Note: the PDK is modified. The flow below ran on IHP SG13G2 with a modified .lib file, in which the cells' delays, pin capacitances and power were randomly rescaled. The results are therefore not those of the original IHP SG13G2. The other PDK files (.lef, .gds, wire RC) are unchanged.

===== src/rtl/core_pkg.sv =====
// Shared core types: queue sizing and the store data queue entry record.
package core_pkg;

   localparam int unsigned SDQ_ENTRIES = 16;
   localparam int unsigned ROB_ENTRIES = 16;
   localparam int unsigned ROB_IDX_W   = $clog2(ROB_ENTRIES);

   typedef struct packed {
      logic                 valid;
      logic                 addr_valid;
      logic                 committed;
      logic                 issued;
      logic [ROB_IDX_W-1:0] rob_entry_idx;
      logic [31:0]          addr;
      logic [31:0]          data;
   } sdq_entry_t;

endpackage


===== src/rtl/store_data_queue.sv =====
// Store data queue: in-order allocation, out-of-order address/data fill,
// in-order commit and a two-state drain engine feeding the D-cache.
module store_data_queue #(
   parameter int unsigned SDQ_ENTRIES = core_pkg::SDQ_ENTRIES,
   parameter int unsigned ROB_ENTRIES = core_pkg::ROB_ENTRIES
) (
   input  logic                           clk,
   input  logic                           rst_n,
   input  logic                           alloc_valid,
   input  logic [$clog2(ROB_ENTRIES)-1:0] alloc_rob_idx,
   output logic                           alloc_ready,
   output logic [$clog2(SDQ_ENTRIES)-1:0] alloc_sdq_idx,
   output logic [$clog2(SDQ_ENTRIES):0]   alloc_sdq_marker,
   input  logic                           exec_valid,
   input  logic [$clog2(SDQ_ENTRIES)-1:0] exec_sdq_idx,
   input  logic [31:0]                    exec_addr,
   input  logic [31:0]                    exec_data,
   input  logic                           commit_valid,
   input  logic [$clog2(ROB_ENTRIES)-1:0] commit_rob_idx,
   input  logic                           flush,
   output logic                           mem_req_valid,
   output logic [31:0]                    mem_req_addr,
   output logic [31:0]                    mem_req_data,
   input  logic                           mem_req_ready,
   input  logic                           mem_ack,
   output logic                           empty,
   output logic                           full,
   output logic [$clog2(SDQ_ENTRIES):0]   count
);

   import core_pkg::sdq_entry_t;

   localparam int unsigned IW = $clog2(SDQ_ENTRIES);
   localparam int unsigned PW = IW + 1;

   typedef enum logic {
      IDLE,
      WAIT_ACK
   } drain_state_t;

   drain_state_t  state;
   sdq_entry_t    entries [SDQ_ENTRIES];
   logic [PW-1:0] head_ptr;
   logic [PW-1:0] commit_ptr;
   logic [PW-1:0] tail_ptr;
   logic [PW-1:0] commit_next;
   logic [IW-1:0] head_idx;
   logic [IW-1:0] commit_idx;
   logic [IW-1:0] tail_idx;
   logic          alloc_fire;
   logic          commit_fire;
   logic          issue_fire;
   sdq_entry_t    head_entry;

   always_comb begin
      head_idx    = head_ptr[IW-1:0];
      commit_idx  = commit_ptr[IW-1:0];
      tail_idx    = tail_ptr[IW-1:0];
      head_entry  = entries[head_idx];
      count       = tail_ptr - head_ptr;
      full        = (count == PW'(SDQ_ENTRIES));
      empty       = (count == '0);
      alloc_ready = !full && !flush;
      alloc_fire  = alloc_valid && alloc_ready;
      commit_fire = commit_valid && (commit_ptr != tail_ptr);
      commit_next = commit_ptr + PW'(commit_fire);
      // Request depends only on registered state; the issued bit keeps a
      // store from being offered twice.
      mem_req_valid = (state == IDLE) && head_entry.valid && head_entry.committed &&
                      head_entry.addr_valid && !head_entry.issued;
      mem_req_addr  = mem_req_valid ? head_entry.addr : '0;
      mem_req_data  = mem_req_valid ? head_entry.data : '0;
      issue_fire    = mem_req_valid && mem_req_ready;
      alloc_sdq_idx    = tail_idx;
      alloc_sdq_marker = tail_ptr;
   end

   always_ff @(posedge clk or negedge rst_n) begin
      if (!rst_n) begin
         for (int unsigned i = 0; i < SDQ_ENTRIES; i++) begin
            entries[i] <= '0;
         end
         head_ptr   <= '0;
         commit_ptr <= '0;
         tail_ptr   <= '0;
         state      <= IDLE;
      end else begin
         if (exec_valid && entries[exec_sdq_idx].valid) begin
            entries[exec_sdq_idx].addr       <= exec_addr;
            entries[exec_sdq_idx].data       <= exec_data;
            entries[exec_sdq_idx].addr_valid <= 1'b1;
         end

         if (alloc_fire) begin
            entries[tail_idx].valid         <= 1'b1;
            entries[tail_idx].addr_valid    <= 1'b0;
            entries[tail_idx].committed     <= 1'b0;
            entries[tail_idx].issued        <= 1'b0;
            entries[tail_idx].rob_entry_idx <= alloc_rob_idx;
            tail_ptr                        <= tail_ptr + 1'b1;
         end

         if (commit_fire) begin
            entries[commit_idx].committed <= 1'b1;
            commit_ptr                    <= commit_next;
         end

         case (state)
            IDLE: begin
               if (issue_fire) begin
                  entries[head_idx].issued <= 1'b1;
                  state                    <= WAIT_ACK;
               end
            end
            WAIT_ACK: begin
               if (mem_ack) begin
                  entries[head_idx].valid <= 1'b0;
                  head_ptr                <= head_ptr + 1'b1;
                  state                   <= IDLE;
               end
            end
            default: state <= IDLE;
         endcase

         // Squash everything younger than the post-commit pointer; committed
         // entries (including the one in flight) are untouched.
         if (flush) begin
            tail_ptr <= commit_next;
            for (int unsigned i = 0; i < SDQ_ENTRIES; i++) begin
               if (entries[i].valid && !entries[i].committed &&
                   !(commit_fire && (commit_idx == IW'(i)))) begin
                  entries[i].valid <= 1'b0;
               end
            end
         end
      end
   end

   commit_has_entry: assert property (@(posedge clk) disable iff (!rst_n)
      commit_valid |-> (commit_ptr != tail_ptr));

   commit_tag_match: assert property (@(posedge clk) disable iff (!rst_n)
      commit_fire |-> (entries[commit_idx].rob_entry_idx == commit_rob_idx));

endmodule


===== config.mk =====
export PLATFORM = ihp-sg13g2
export DESIGN_NAME = store_data_queue
export DESIGN_NICKNAME = d
export VERILOG_FILES = /design/src/rtl/core_pkg.sv /design/src/rtl/store_data_queue.sv
export SDC_FILE = /design/constraint.sdc
export NUM_CORES = 2
export LEC_CHECK = 0
export ABC_CLOCK_PERIOD_IN_PS = 1800
export BUFFER_PORTS_ARGS = -buffer_cell sg13g2_buf_2
export CORE_ASPECT_RATIO = 0.5
export CORE_MARGIN = 30
export CORE_UTILIZATION = 50
export DETAILED_ROUTE_END_ITERATION = 16
export LIB_FILES = /design/modified/sg13g2_stdcell_typ_1p20V_25C.lib
export PLACE_DENSITY = 0.69
export SYNTH_ARGS = -nofsm -noshare
export SYNTH_HDL_FRONTEND = slang
export SYNTH_SLANG_ARGS = --single-unit

===== constraint.sdc =====
create_clock -name clk -period 1.8 [get_ports clk]
set_input_delay 0.36 -clock clk [delete_from_list [all_inputs] [get_ports clk]]
set_output_delay 0.36 -clock clk [all_outputs]
set_load 0.02 [all_outputs]

===== ihp-sg13g2_excerpts/config.mk =====
# From ihp-sg13g2/config.mk (excerpt)
# The design's config.mk overrides what is set with ?=.
export DONT_USE_CELLS += \
sg13g2_lgcp_1 \
sg13g2_sighold \
sg13g2_slgcp_1 \
sg13g2_dfrbp_2
export IO_PLACER_V ?= Metal2
export IO_PLACER_H ?= Metal3
export MIN_ROUTING_LAYER    ?= Metal2
export MAX_ROUTING_LAYER    ?= Metal5

===== ihp-sg13g2_excerpts/tech.lef =====
# From ihp-sg13g2/lef/sg13g2_tech.lef (excerpt)
LAYER Metal1
  TYPE ROUTING ;
  DIRECTION HORIZONTAL ;
  PITCH 0.42 ;
  WIDTH 0.16 ;
END Metal1
LAYER Metal2
  TYPE ROUTING ;
  DIRECTION VERTICAL ;
  PITCH 0.48 ;
  WIDTH 0.20 ;
END Metal2
LAYER Metal3
  TYPE ROUTING ;
  DIRECTION HORIZONTAL ;
  PITCH 0.42 ;
  WIDTH 0.20 ;
END Metal3
LAYER Metal4
  TYPE ROUTING ;
  DIRECTION VERTICAL ;
  PITCH 0.48 ;
  WIDTH 0.20 ;
END Metal4
LAYER Metal5
  TYPE ROUTING ;
  DIRECTION HORIZONTAL ;
  PITCH 0.42 ;
  WIDTH 0.20 ;
END Metal5
# From ihp-sg13g2/lef/sg13g2_stdcell.lef (excerpt)
SITE CoreSite
  CLASS CORE ;
  SIZE 0.48 BY 3.78 ;
END CoreSite

===== ihp-sg13g2_excerpts/setRC.tcl =====
# From ihp-sg13g2/setRC.tcl (excerpt)
# Resistance in kohm and capacitance in pF, per um of wire. Final timing uses extracted values instead.
set_layer_rc -layer Metal2 -resistance 2.53519E-03 -capacitance 1.69121E-04
set_layer_rc -layer Metal3 -resistance 1.54329E-03 -capacitance 1.82832E-04
set_layer_rc -layer Metal4 -resistance 6.31424E-04 -capacitance 1.66454E-04
set_layer_rc -layer Metal5 -resistance 6.84051E-04 -capacitance 8.57431E-05
set_wire_rc -signal -resistance 2.07259E-03 -capacitance 1.73072E-04
set_wire_rc -clock -resistance 2.48603E-03 -capacitance 1.44812E-04

===== ihp-sg13g2_excerpts/modified/cells.lib =====
/* modified .lib: these are not the original PDK's values */
/* Excerpt of the modified library that the flow read. Cells: for some kinds of gate, the type with
   the most total area after synthesis. It also covers part of the worst setup path after layout.
   Some of that path's arcs have their delay table, with only the index points near the path's slews
   and loads. The other tables are samples, cut to their first index points. Other cells, attributes
   and tables are omitted. */
/* /design/modified/sg13g2_stdcell_typ_1p20V_25C.lib (modified) */
library (sg13g2_stdcell_typ_1p20V_25C) {
  delay_model : table_lookup;
  capacitive_load_unit (1,pf);
  leakage_power_unit : "1pW";
  time_unit : "1ns";
  voltage_unit : "1V";
  input_threshold_pct_fall : 50;
  input_threshold_pct_rise : 50;
  nom_voltage : 1.2;
  output_threshold_pct_fall : 50;
  output_threshold_pct_rise : 50;
  slew_lower_threshold_pct_fall : 20;
  slew_lower_threshold_pct_rise : 20;
  slew_upper_threshold_pct_fall : 80;
  slew_upper_threshold_pct_rise : 80;
  power_lut_template (POWER_7x7ds1) {
    variable_1 : input_transition_time;
    variable_2 : total_output_net_capacitance;
  }
  lu_table_template (TIMING_DELAY_7x7ds1) {
    variable_1 : input_net_transition;
    variable_2 : total_output_net_capacitance;
  }
  power_lut_template (passive_POWER_7x1ds1) {
    variable_1 : input_transition_time;
  }
  cell (sg13g2_a21o_1) {
    area : 12.7008;
    cell_leakage_power : 169.377;
    pin (X) {
      direction : "output";
      function : "((A1*A2)+B1)";
      timing () {
        related_pin : "A1";
        timing_sense : positive_unate;
        timing_type : combinational;
        cell_rise (TIMING_DELAY_7x7ds1) {
          index_1 ("0.0186, 0.0966");
          index_2 ("0.001, 0.0234");
          values ( \
            "0.0686534, 0.128741", \
            "0.0991465, 0.15934" \
          );
        }
      }
    }
    pin (A1) {
      direction : "input";
      capacitance : 0.00233712;
    }
    pin (A2) {
      direction : "input";
      capacitance : 0.00241431;
    }
    pin (B1) {
      direction : "input";
      capacitance : 0.0022632;
    }
  }
  cell (sg13g2_and4_1) {
    area : 14.5152;
    cell_leakage_power : 94.1836;
    pin (X) {
      direction : "output";
      function : "(A*B*C*D)";
      timing () {
        related_pin : "C";
        timing_sense : positive_unate;
        timing_type : combinational;
        cell_rise (TIMING_DELAY_7x7ds1) {
          index_1 ("0.0186, 0.0966, 0.174");
          index_2 ("0.001, 0.0234");
          values ( \
            "0.141104, 0.227648", \
            "0.170544, 0.257389", \
            "0.192983, 0.281022" \
          );
        }
      }
    }
    pin (A) {
      direction : "input";
      capacitance : 0.00225128;
    }
    pin (B) {
      direction : "input";
      capacitance : 0.002371;
    }
    pin (C) {
      direction : "input";
      capacitance : 0.00236663;
    }
    pin (D) {
      direction : "input";
      capacitance : 0.00237419;
    }
  }
  cell (sg13g2_buf_1) {
    area : 7.2576;
    cell_leakage_power : 114.73;
    pin (X) {
      direction : "output";
      function : "A";
      internal_power () {
        related_pin : "A";
        rise_power (POWER_7x7ds1) {
          index_1 ("0.0186, 0.0966, 0.174");
          index_2 ("0.001, 0.0234");
          values ( \
            "0.00605729, 0.00649189", \
            "0.00576963, 0.00612586", \
            "0.0058099, 0.00607122" \
          );
        }
      }
    }
    pin (A) {
      direction : "input";
      capacitance : 0.00185598;
    }
  }
  cell (sg13g2_buf_4) {
    area : 14.5152;
    pin (X) {
      direction : "output";
      function : "A";
      timing () {
        related_pin : "A";
        timing_sense : positive_unate;
        timing_type : combinational;
        cell_fall (TIMING_DELAY_7x7ds1) {
          index_1 ("0.0186, 0.0966");
          index_2 ("0.001, 0.0936");
          values ( \
            "0.0455846, 0.0924516", \
            "0.0728869, 0.12049" \
          );
        }
      }
    }
    pin (A) {
      direction : "input";
      capacitance : 0.00303576;
    }
  }
  cell (sg13g2_dfrbpq_1) {
    area : 48.9888;
    cell_leakage_power : 367.572;
    pin (Q) {
      direction : "output";
      function : "IQ";
      timing () {
        related_pin : "CLK";
        timing_sense : non_unate;
        timing_type : rising_edge;
        cell_rise (TIMING_DELAY_7x7ds1) {
          index_1 ("0.0186, 0.0966");
          index_2 ("0.001, 0.0234, 0.039");
          values ( \
            "0.167254, 0.237065, 0.283413", \
            "0.207455, 0.277881, 0.324353" \
          );
        }
      }
    }
    pin (CLK) {
      direction : "input";
      capacitance : 0.00238192;
      internal_power () {
        rise_power (passive_POWER_7x1ds1) {
          index_1 ("0.0186, 0.0966");
          values ( \
            "0.0109363, 0.0105539" \
          );
        }
      }
    }
    pin (D) {
      direction : "input";
      capacitance : 0.00122087;
    }
    pin (RESET_B) {
      direction : "input";
      capacitance : 0.00437453;
    }
    ff (IQ,IQN) {
      clear : "RESET_B'";
      clocked_on : "CLK";
      next_state : "D";
    }
  }
  cell (sg13g2_inv_1) {
    area : 5.4432;
    cell_leakage_power : 64.8933;
    pin (Y) {
      direction : "output";
      function : "!(A)";
      timing () {
        related_pin : "A";
        timing_sense : negative_unate;
        timing_type : combinational;
        cell_rise (TIMING_DELAY_7x7ds1) {
          index_1 ("0.0186, 0.0966, 0.174");
          index_2 ("0.001, 0.0234");
          values ( \
            "0.013984, 0.0577299", \
            "0.0270867, 0.0866177", \
            "0.0336323, 0.1095" \
          );
        }
      }
    }
    pin (A) {
      direction : "input";
      capacitance : 0.00286745;
    }
  }
  cell (sg13g2_mux2_1) {
    area : 18.144;
    cell_leakage_power : 157.657;
    pin (X) {
      direction : "output";
      function : "(!S*A0)+(S*A1)";
      internal_power () {
        related_pin : "S";
        rise_power (POWER_7x7ds1) {
          index_1 ("0.0186, 0.0966, 0.174");
          index_2 ("0.001, 0.0234, 0.039");
          values ( \
            "0.00907677, 0.00945737, 0.00948487", \
            "0.00898543, 0.00934673, 0.00940513", \
            "0.00895423, 0.00924473, 0.00930633" \
          );
        }
      }
    }
    pin (A0) {
      direction : "input";
      capacitance : 0.00314202;
    }
    pin (A1) {
      direction : "input";
      capacitance : 0.00325961;
    }
    pin (S) {
      direction : "input";
      capacitance : 0.00570685;
    }
  }
  cell (sg13g2_mux4_1) {
    area : 38.1024;
    pin (X) {
      direction : "output";
      function : "(A0*(!S0*!S1))+(A1*(S0*!S1))+(A2*(!S0*S1))+(A3*(S0*S1))";
      timing () {
        related_pin : "A2";
        timing_sense : positive_unate;
        timing_type : combinational;
        cell_rise (TIMING_DELAY_7x7ds1) {
          index_1 ("0.0186, 0.0966");
          index_2 ("0.001, 0.0234");
          values ( \
            "0.151018, 0.23647", \
            "0.18697, 0.272522" \
          );
        }
      }
    }
    pin (A0) {
      direction : "input";
      capacitance : 0.00314411;
    }
    pin (A1) {
      direction : "input";
      capacitance : 0.00311851;
    }
    pin (A2) {
      direction : "input";
      capacitance : 0.00314259;
    }
    pin (A3) {
      direction : "input";
      capacitance : 0.00321238;
    }
    pin (S0) {
      direction : "input";
      capacitance : 0.00932112;
    }
    pin (S1) {
      direction : "input";
      capacitance : 0.0056704;
    }
  }
  cell (sg13g2_nand2b_1) {
    area : 9.072;
    pin (Y) {
      direction : "output";
      function : "!(!A_N*B)";
      timing () {
        related_pin : "B";
        timing_sense : negative_unate;
        timing_type : combinational;
        cell_fall (TIMING_DELAY_7x7ds1) {
          index_1 ("0.0186, 0.0966");
          index_2 ("0.001, 0.0234");
          values ( \
            "0.0264988, 0.0927542", \
            "0.0428184, 0.117576" \
          );
        }
      }
    }
    pin (A_N) {
      direction : "input";
      capacitance : 0.00257851;
    }
    pin (B) {
      direction : "input";
      capacitance : 0.00347918;
    }
  }
  cell (sg13g2_nand3_1) {
    area : 9.072;
    cell_leakage_power : 44.4642;
    pin (Y) {
      direction : "output";
      function : "!(A*B*C)";
    }
    pin (A) {
      direction : "input";
      capacitance : 0.00331174;
    }
    pin (B) {
      direction : "input";
      capacitance : 0.00346091;
    }
    pin (C) {
      direction : "input";
      capacitance : 0.00342605;
    }
  }
  cell (sg13g2_nor2b_1) {
    area : 9.072;
    cell_leakage_power : 140.679;
    pin (Y) {
      direction : "output";
      function : "!(A+!B_N)";
      timing () {
        related_pin : "A";
        timing_sense : negative_unate;
        timing_type : combinational;
        cell_rise (TIMING_DELAY_7x7ds1) {
          index_1 ("0.0186, 0.0966");
          index_2 ("0.001, 0.0234, 0.039");
          values ( \
            "0.028964, 0.137832, 0.21177", \
            "0.0477684, 0.166755, 0.240787" \
          );
        }
      }
    }
    pin (A) {
      direction : "input";
      capacitance : 0.00339124;
    }
    pin (B_N) {
      direction : "input";
      capacitance : 0.00262848;
    }
  }
  cell (sg13g2_o21ai_1) {
    area : 9.072;
    cell_leakage_power : 63.32;
    pin (Y) {
      direction : "output";
      function : "!((A1+A2)*B1)";
      timing () {
        related_pin : "A1";
        timing_sense : negative_unate;
        timing_type : combinational;
        cell_rise (TIMING_DELAY_7x7ds1) {
          index_1 ("0.0186, 0.0966");
          index_2 ("0.001, 0.0234");
          values ( \
            "0.0701836, 0.234808", \
            "0.100116, 0.268834" \
          );
        }
      }
    }
    pin (A1) {
      direction : "input";
      capacitance : 0.00370871;
    }
    pin (A2) {
      direction : "input";
      capacitance : 0.00367466;
    }
    pin (B1) {
      direction : "input";
      capacitance : 0.00353059;
    }
  }
  cell (sg13g2_or2_1) {
    area : 9.072;
    cell_leakage_power : 75.8307;
    pin (X) {
      direction : "output";
      function : "(A+B)";
      timing () {
        related_pin : "A";
        timing_sense : positive_unate;
        timing_type : combinational;
        cell_rise (TIMING_DELAY_7x7ds1) {
          index_1 ("0.0186, 0.0966");
          index_2 ("0.001, 0.0234");
          values ( \
            "0.0698947, 0.151703", \
            "0.115978, 0.198435" \
          );
        }
      }
    }
    pin (A) {
      direction : "input";
      capacitance : 0.00306125;
    }
    pin (B) {
      direction : "input";
      capacitance : 0.00284843;
    }
  }
  cell (sg13g2_xnor2_1) {
    area : 14.5152;
    cell_leakage_power : 126.599;
    pin (Y) {
      direction : "output";
      function : "!(A^B)";
      timing () {
        related_pin : "A";
        timing_sense : non_unate;
        timing_type : combinational;
        cell_rise (TIMING_DELAY_7x7ds1) {
          index_1 ("0.0186, 0.0966, 0.174");
          index_2 ("0.001, 0.0234");
          values ( \
            "0.0511323, 0.17523", \
            "0.0770215, 0.205468", \
            "0.0931044, 0.231585" \
          );
        }
      }
    }
    pin (A) {
      direction : "input";
      capacitance : 0.00550935;
    }
    pin (B) {
      direction : "input";
      capacitance : 0.00498654;
    }
  }
}

Results with the modified .lib:
### Yosys cells after proc, flatten, opt, wreduce, memory -nomap -nowiden

Index checks and enable logic that the tools add are counted.
Widths: inputs -> output; s select.

* register bits after elaboration: 1168
* word-level logic and storage cells: 334
* input port bits: 84
* output and inout port bits: 82

* bitwise gates (word level): 5
* equality and inequality tests: 17
* magnitude comparators: 8
* multiplexer cells: 84
* add/sub/neg operators: 4
* reductions and logical operators: 100

Operators by type and width (number)
* $bwmux 1152: 11
* $mux 1152: 5
* $demux 72 s4: 11
* $pmux 1152 s2: 1
* $bmux 72 s4: 2
* $mux 72: 6
* $mux 71: 2
* $mux 70: 2
* $mux 69: 2
* $mux 32: 3
* $mux 68: 1
* $mux 64: 1
* $logic_and 1x1->1: 61
* $logic_not 1->1: 35
* $mux 1: 34
* $eq 4x4->1 const B: 8
* $ge 5x5->1 const B: 4
* $lt 5x1->1 const B: 4
* $not 4->5: 4
* $eq 4x3->1 const B: 4
* $add 5x1->5 const B: 2
* $mux 5: 2
* $eq 4x2->1 const B: 2
* $add 5x1->5: 1
* 10 further kinds: 10

### Depth between registers and ports, before layout

* depth in word-level cells: 22
* mapped depth: 11
* gate-level depth less buffers: 6

### Worst setup path before layout

No wires, ideal clock.

* path type: flip-flop to output port
* from: reg tail_ptr[0] (netlist: alloc_sdq_marker[0])
* to: out empty
* slack: 0.224 ns
* cell stages (with the launch flop): 9
* arrival time: 1.216 ns
* data required time: 1.440 ns
* path through: dfrbpq_1 -> buf_8 -> nor2b_2 -> or3_1 -> buf_8 -> and3_2 -> or2_1 -> xnor2_1 -> nor3_1

* cells in the longest elaborated chain, start to end: 2

RTL lines
* start: declaration: line store_data_queue.sv:45 `logic [PW-1:0] tail_ptr;`
* start signal: assignment: line store_data_queue.sv:100 `tail_ptr <= tail_ptr + 1'b1;`
* start signal: assignment: line store_data_queue.sv:128 `tail_ptr <= commit_next;`
* $sub 5x5->5: line store_data_queue.sv:60 `count = tail_ptr - head_ptr;`
* named net count[3]: line store_data_queue.sv:28 `output logic [$clog2(SDQ_ENTRIES):0] count`
* $logic_not 5->1: line store_data_queue.sv:62 `empty = (count == '0);`
* end: declaration: line store_data_queue.sv:26 `output logic empty,`

The timed path passes the listed nets, and every way through them passes these cells.

### Final worst setup path

* from: reg entries[790] (netlist name)
* to: out mem_req_addr[15]

* cells in the longest elaborated chain, start to end: 6

RTL lines
* start: declaration: line store_data_queue.sv:42 `sdq_entry_t entries [SDQ_ENTRIES];`
* $bmux 72 s4: line store_data_queue.sv:59 `head_entry = entries[head_idx];`
* $mux 72 (implied by the code) (2 in series): line store_data_queue.sv:59
* $logic_and 1x1->1: line store_data_queue.sv:69 `mem_req_valid = (state == IDLE) && head_entry.valid && head_entry.committed &&`
* $logic_and 1x1->1: line store_data_queue.sv:70 `head_entry.addr_valid && !head_entry.issued;`
* $mux 32: line store_data_queue.sv:71 `mem_req_addr = mem_req_valid ? head_entry.addr : '0;`
* end: declaration: line store_data_queue.sv:22 `output logic [31:0] mem_req_addr,`

Every way passes these cells. The select of a mux whose other input is x is not followed.

### The excerpt's cells in the synthesized netlist

Instances and area
* dfrbpq_1: number 1104, area 54083.6 um^2
* mux2_1: number 1024, area 18579.5 um^2
* mux4_1: number 325, area 12383.3 um^2
* buf_1: number 249, area 1807.1 um^2
* nor2b_1: number 76, area 689.5 um^2
* buf_4: number 45, area 653.2 um^2
* and4_1: number 28, area 406.4 um^2
* inv_1: number 52, area 283.0 um^2
* a21o_1: number 22, area 279.4 um^2
* nand3_1: number 28, area 254.0 um^2
* o21ai_1: number 25, area 226.8 um^2
* xnor2_1: number 14, area 203.2 um^2
* or2_1: number 7, area 63.5 um^2
* nand2b_1: number 5, area 45.4 um^2
* types not in the excerpt (21): number 325, area 3334.8 um^2
* all cells: number 3329, area 93292.7 um^2

### Worst setup path after layout, arc by arc

Extracted parasitics: loads include the wires, and delays are computed at the effective capacitance, not at the whole load.

* path type: flip-flop to output port
* clock arrival at the launching flip-flop: 0.2779 ns

Arc by arc
* dfrbpq_1: arc CLK to Q, transitions rise to rise, wire delay to the input 0.0000 ns, input slew 0.0161 ns, fanout 2, load 0.0127 pF, arc delay 0.2024 ns
* and4_1: arc C to X, transitions rise to rise, wire delay to the input 0.0003 ns, input slew 0.0647 ns, fanout 1, load 0.0183 pF, arc delay 0.2252 ns
* mux4_1: arc A1 to X, transitions rise to rise, wire delay to the input 0.0005 ns, input slew 0.1010 ns, fanout 1, load 0.0038 pF, arc delay 0.1908 ns
* mux4_1: arc A2 to X, transitions rise to rise, wire delay to the input 0.0000 ns, input slew 0.0397 ns, fanout 2, load 0.0064 pF, arc delay 0.1812 ns
* nand2b_1: arc B to Y, transitions rise to fall, wire delay to the input 0.0000 ns, input slew 0.0504 ns, fanout 1, load 0.0075 pF, arc delay 0.0533 ns
* buf_8: arc A to X, transitions fall to fall, wire delay to the input 0.0000 ns, input slew 0.0405 ns, fanout 2, load 0.0643 pF, arc delay 0.0679 ns
* buf_16: arc A to X, transitions fall to fall, wire delay to the input 0.0046 ns, input slew 0.0301 ns, fanout 4, load 0.0557 pF, arc delay 0.0568 ns
* buf_2: arc A to X, transitions fall to fall, wire delay to the input 0.0014 ns, input slew 0.0191 ns, fanout 3, load 0.0323 pF, arc delay 0.0747 ns
* buf_4: arc A to X, transitions fall to fall, wire delay to the input 0.0012 ns, input slew 0.0450 ns, fanout 5, load 0.0396 pF, arc delay 0.0740 ns
* nor2b_1: arc A to Y, transitions fall to rise, wire delay to the input 0.0010 ns, input slew 0.0323 ns, fanout 1, load 0.0046 pF, arc delay 0.0498 ns
* buf_2: arc A to X, transitions rise to rise, wire delay to the input 0.0000 ns, input slew 0.0465 ns, fanout 1, load 0.0238 pF, arc delay 0.0761 ns

* arrival time: 1.5395 ns
* data required time: 1.4400 ns
* slack: -0.0995 ns

Results with the modified .lib:
==> results.tsv <==
metric	value	unit
status	complete, but fails checks	
failing checks	max-fanout violations, negative setup slack	
final WL	184700	um
chip height	365.4	um
Detailed Place HPWL	137400	um
max-fanout violation count	1	
Worst slew margin	78.56	%
Mapped Area	93290	um2
DP Cell Count	3888	
slew of the pin with the lowest slew margin	0.5377	ns
Min Clock Period, post-route	1.900	ns
Area Overhead vs Synth	16.31	%
number of H-tree levels	5	
MaxCap Viol Count	0	
clk root buf	buf_16	
initial core utilization	50.53	%
DR pass1 iterations	5	
Rows	80	
largest net degree at the start of global routing	17	
Setup crit end kind	primary output	
Synth Register Bits	1104	
WHS	0.2561	ns
largest cells by area after synthesis	dfrbpq_1, mux2_1, mux4_1	
chip width	670.9	um
Residual DRC	0	
RSZ-0062 raised after global routing	true	
most common cell after layout, fill and taps aside	dfrbpq_1	
Syn. warnings	1	
diodes inserted	0	
# port buffers	157	
leading area contributor after synthesis	dfrbpq_1	
drt first-iter violations	1346	
global-route wire length before repair	272200	um
CTS sink count	1104	
CP startpoint kind	register	
DR WL/cell	44.90	um
pwr/cell area	815.8	nW/um2
final cycle utilization of the critical path	105.5	%
Leakage	4251	nW
Mapped Cells	3329	
CTS max path bufs	4	
Max Fclk	0.5264	GHz
Synth Flop Type	dfrbpq_1	
wire length on Metal2	94740	um
Synth Net Count	3413	
Metal4 Wirelength	1648	um
Synth top area share	57.97	%
Post-Syn Area per Cell	28.02	um2
antenna viol nets, final	0	
initial antenna violation count	0	
Hold Fails Final Rpt	0	
final core utilization	58.77	%
vias in the first global route	33900	
library cells used by synthesis	35	
final cell count without fillers	4114	
hold path depth	3	
clock-pin transition on the worst setup and hold timing paths	0.02	ns
data arrival time of the worst path	1.54	ns
die footprint	245200	um2
Final nets	4190	
clk_skew	0.01563	ns
Metal3 WL	88320	um
clock latency on the worst-skew pair	0.28	ns
CTS buffer count	187	
Setup Viol. Count Final	65	
DR top layer	Metal5	
Total GRT Usage	9.446	%
WP data required	1.44	ns
drt via density	7.318	
Seq/Total Area, Yosys	57.97	%
core footprint	184600	um2
io pins	166	
HP Class	in -> reg	
kind of critical path	reg -> out	
grt ovf	0	
Slew Limit Fails	0	
R2R depth	12	
VDD IR max	11.12	mV
vias post-DR	30110	
Worst Slack Setup Final	-0.09954	ns
share of layout cells above drive strength 1	17.04	%
n_taps	0	
worst-path fanout max	5	
Overall Power	88.53	mW
GPL Wtd Cong	0.4823	
commonest cells after routing, fill and taps aside	dfrbpq_1, mux2_1, buf_1, mux4_1, buf_2	
TritonCTS clock tree	built	
-- Yosys cell counts (2+ instances only) --
library cell     n
nand2b_1         5
or3_1            2
nand3_1         28
nor2b_1         76
xnor2_1         14
nor4_1          16
a221oi_1        17
and4_1          28
and3_1          25
and2_1          17
a21oi_1         17
a21o_1          22
o21ai_1         25
nand3b_1         6
nand4_1         14
buf_4           45
mux2_1        1024
a22oi_1          2
buf_16           3
or2_1            7
xor2_1           5
mux4_1         325
nor3_1          16
buf_8            6
buf_1          249
nor2_1          52
dfrbpq_1      1104
inv_1           52
nand2_1         15
buf_2          107
-- power breakdown --
part           internal, mW  switching, mW
Combinational          11.9           5.56
Clock                  16.9           6.81
Sequential             44.3           3.08
-- per-layer routing --
metal,vias up,global-route usage [%]
Metal5,-,0
Metal4,2,0.01011
Metal3,284,16.50
Metal2,14800,21.75
Metal1,15020,-
-- stage by stage --
stage | worst slack, ns | cell area [um2] | setup TNS [ns]
6_report | -0.09954 | 108500 | -3.517
5_1_grt | -0.2873 | 108500 | -17.23
4_1_cts | -0.2038 | 107500 | -11.78
3_5_place_dp | -0.1048 | 97260 | -0.7137
3_3_place_gp | -0.1339 | 97260 | -0.5811
2_1_floorplan | 0.2241 | 93290 | 0
-- critical path, cell delays in order, from the launching register on --
cell and delay [ns]:
dfrbpq_1 0.20, and4_1 0.23, mux4_1 0.19, mux4_1 0.18, nand2b_1 0.05, buf_8 0.07
buf_16 0.06, buf_2 0.07, buf_4 0.07, nor2b_1 0.05, buf_2 0.08
-- worst paths after layout --
kind | startpoint | to | slack [ns]
worst min-delay path | alloc_valid | alloc_sdq_marker[2]$_DFFE_PN0P_ | 0.26
worst max register to register | head_ptr[0]$_DFFE_PN0P_ | entries[716]$_DFF_PN0_ | 0.16
worst max-delay path | entries[790]$_DFF_PN0_ | mem_req_addr[15] | -0.1
max in group asynchronous | rst_n | entries[153]$_DFF_PN0_ | 0.73
worst min register to register | entries[286]$_DFF_PN0_ | entries[286]$_DFF_PN0_ | 0.28
min in group asynchronous | rst_n | entries[608]$_DFF_PN0_ | 0.46
-- state kept, by name, indices dropped and copies added (netlist names) --
name / count
commit_ptr: 5
head_ptr: 5
state: 1
entries: 1088
alloc_sdq_marker: 5
-- repair_timing --
item | in CTS | in global routing
hold buffers | 0 | 0
gates cloned | 0 | 0
setup buffers | 14 | 17
resized for setup | 230 | 113
setup endpoints to repair | 70 | 70
pin swaps | 6 | 11
-- kinds of logic (layout without fill, tap and decap cells) --
group / after synthesis / after routing / share of synthesized area, %
mux: 1349 / 1349 / 33.19
flops: 1104 / 1104 / 57.97
buf+inv: 463 / 1248 / 4.286
simple gates: 311 / 311 / 3.262
compound gates: 83 / 83 / 0.9957
xor+xnor: 19 / 19 / 0.2956
-- area by class of cell --
class | count | area, um2
sequential | 1104 | 54100
timing repair buffer | 998 | 9781
multi-input combinational | 1762 | 35380
inverter | 53 | 306.6
clock buffer | 197 | 8936
fill | 8299 | 76130
(Power assumes the default switching activity.)
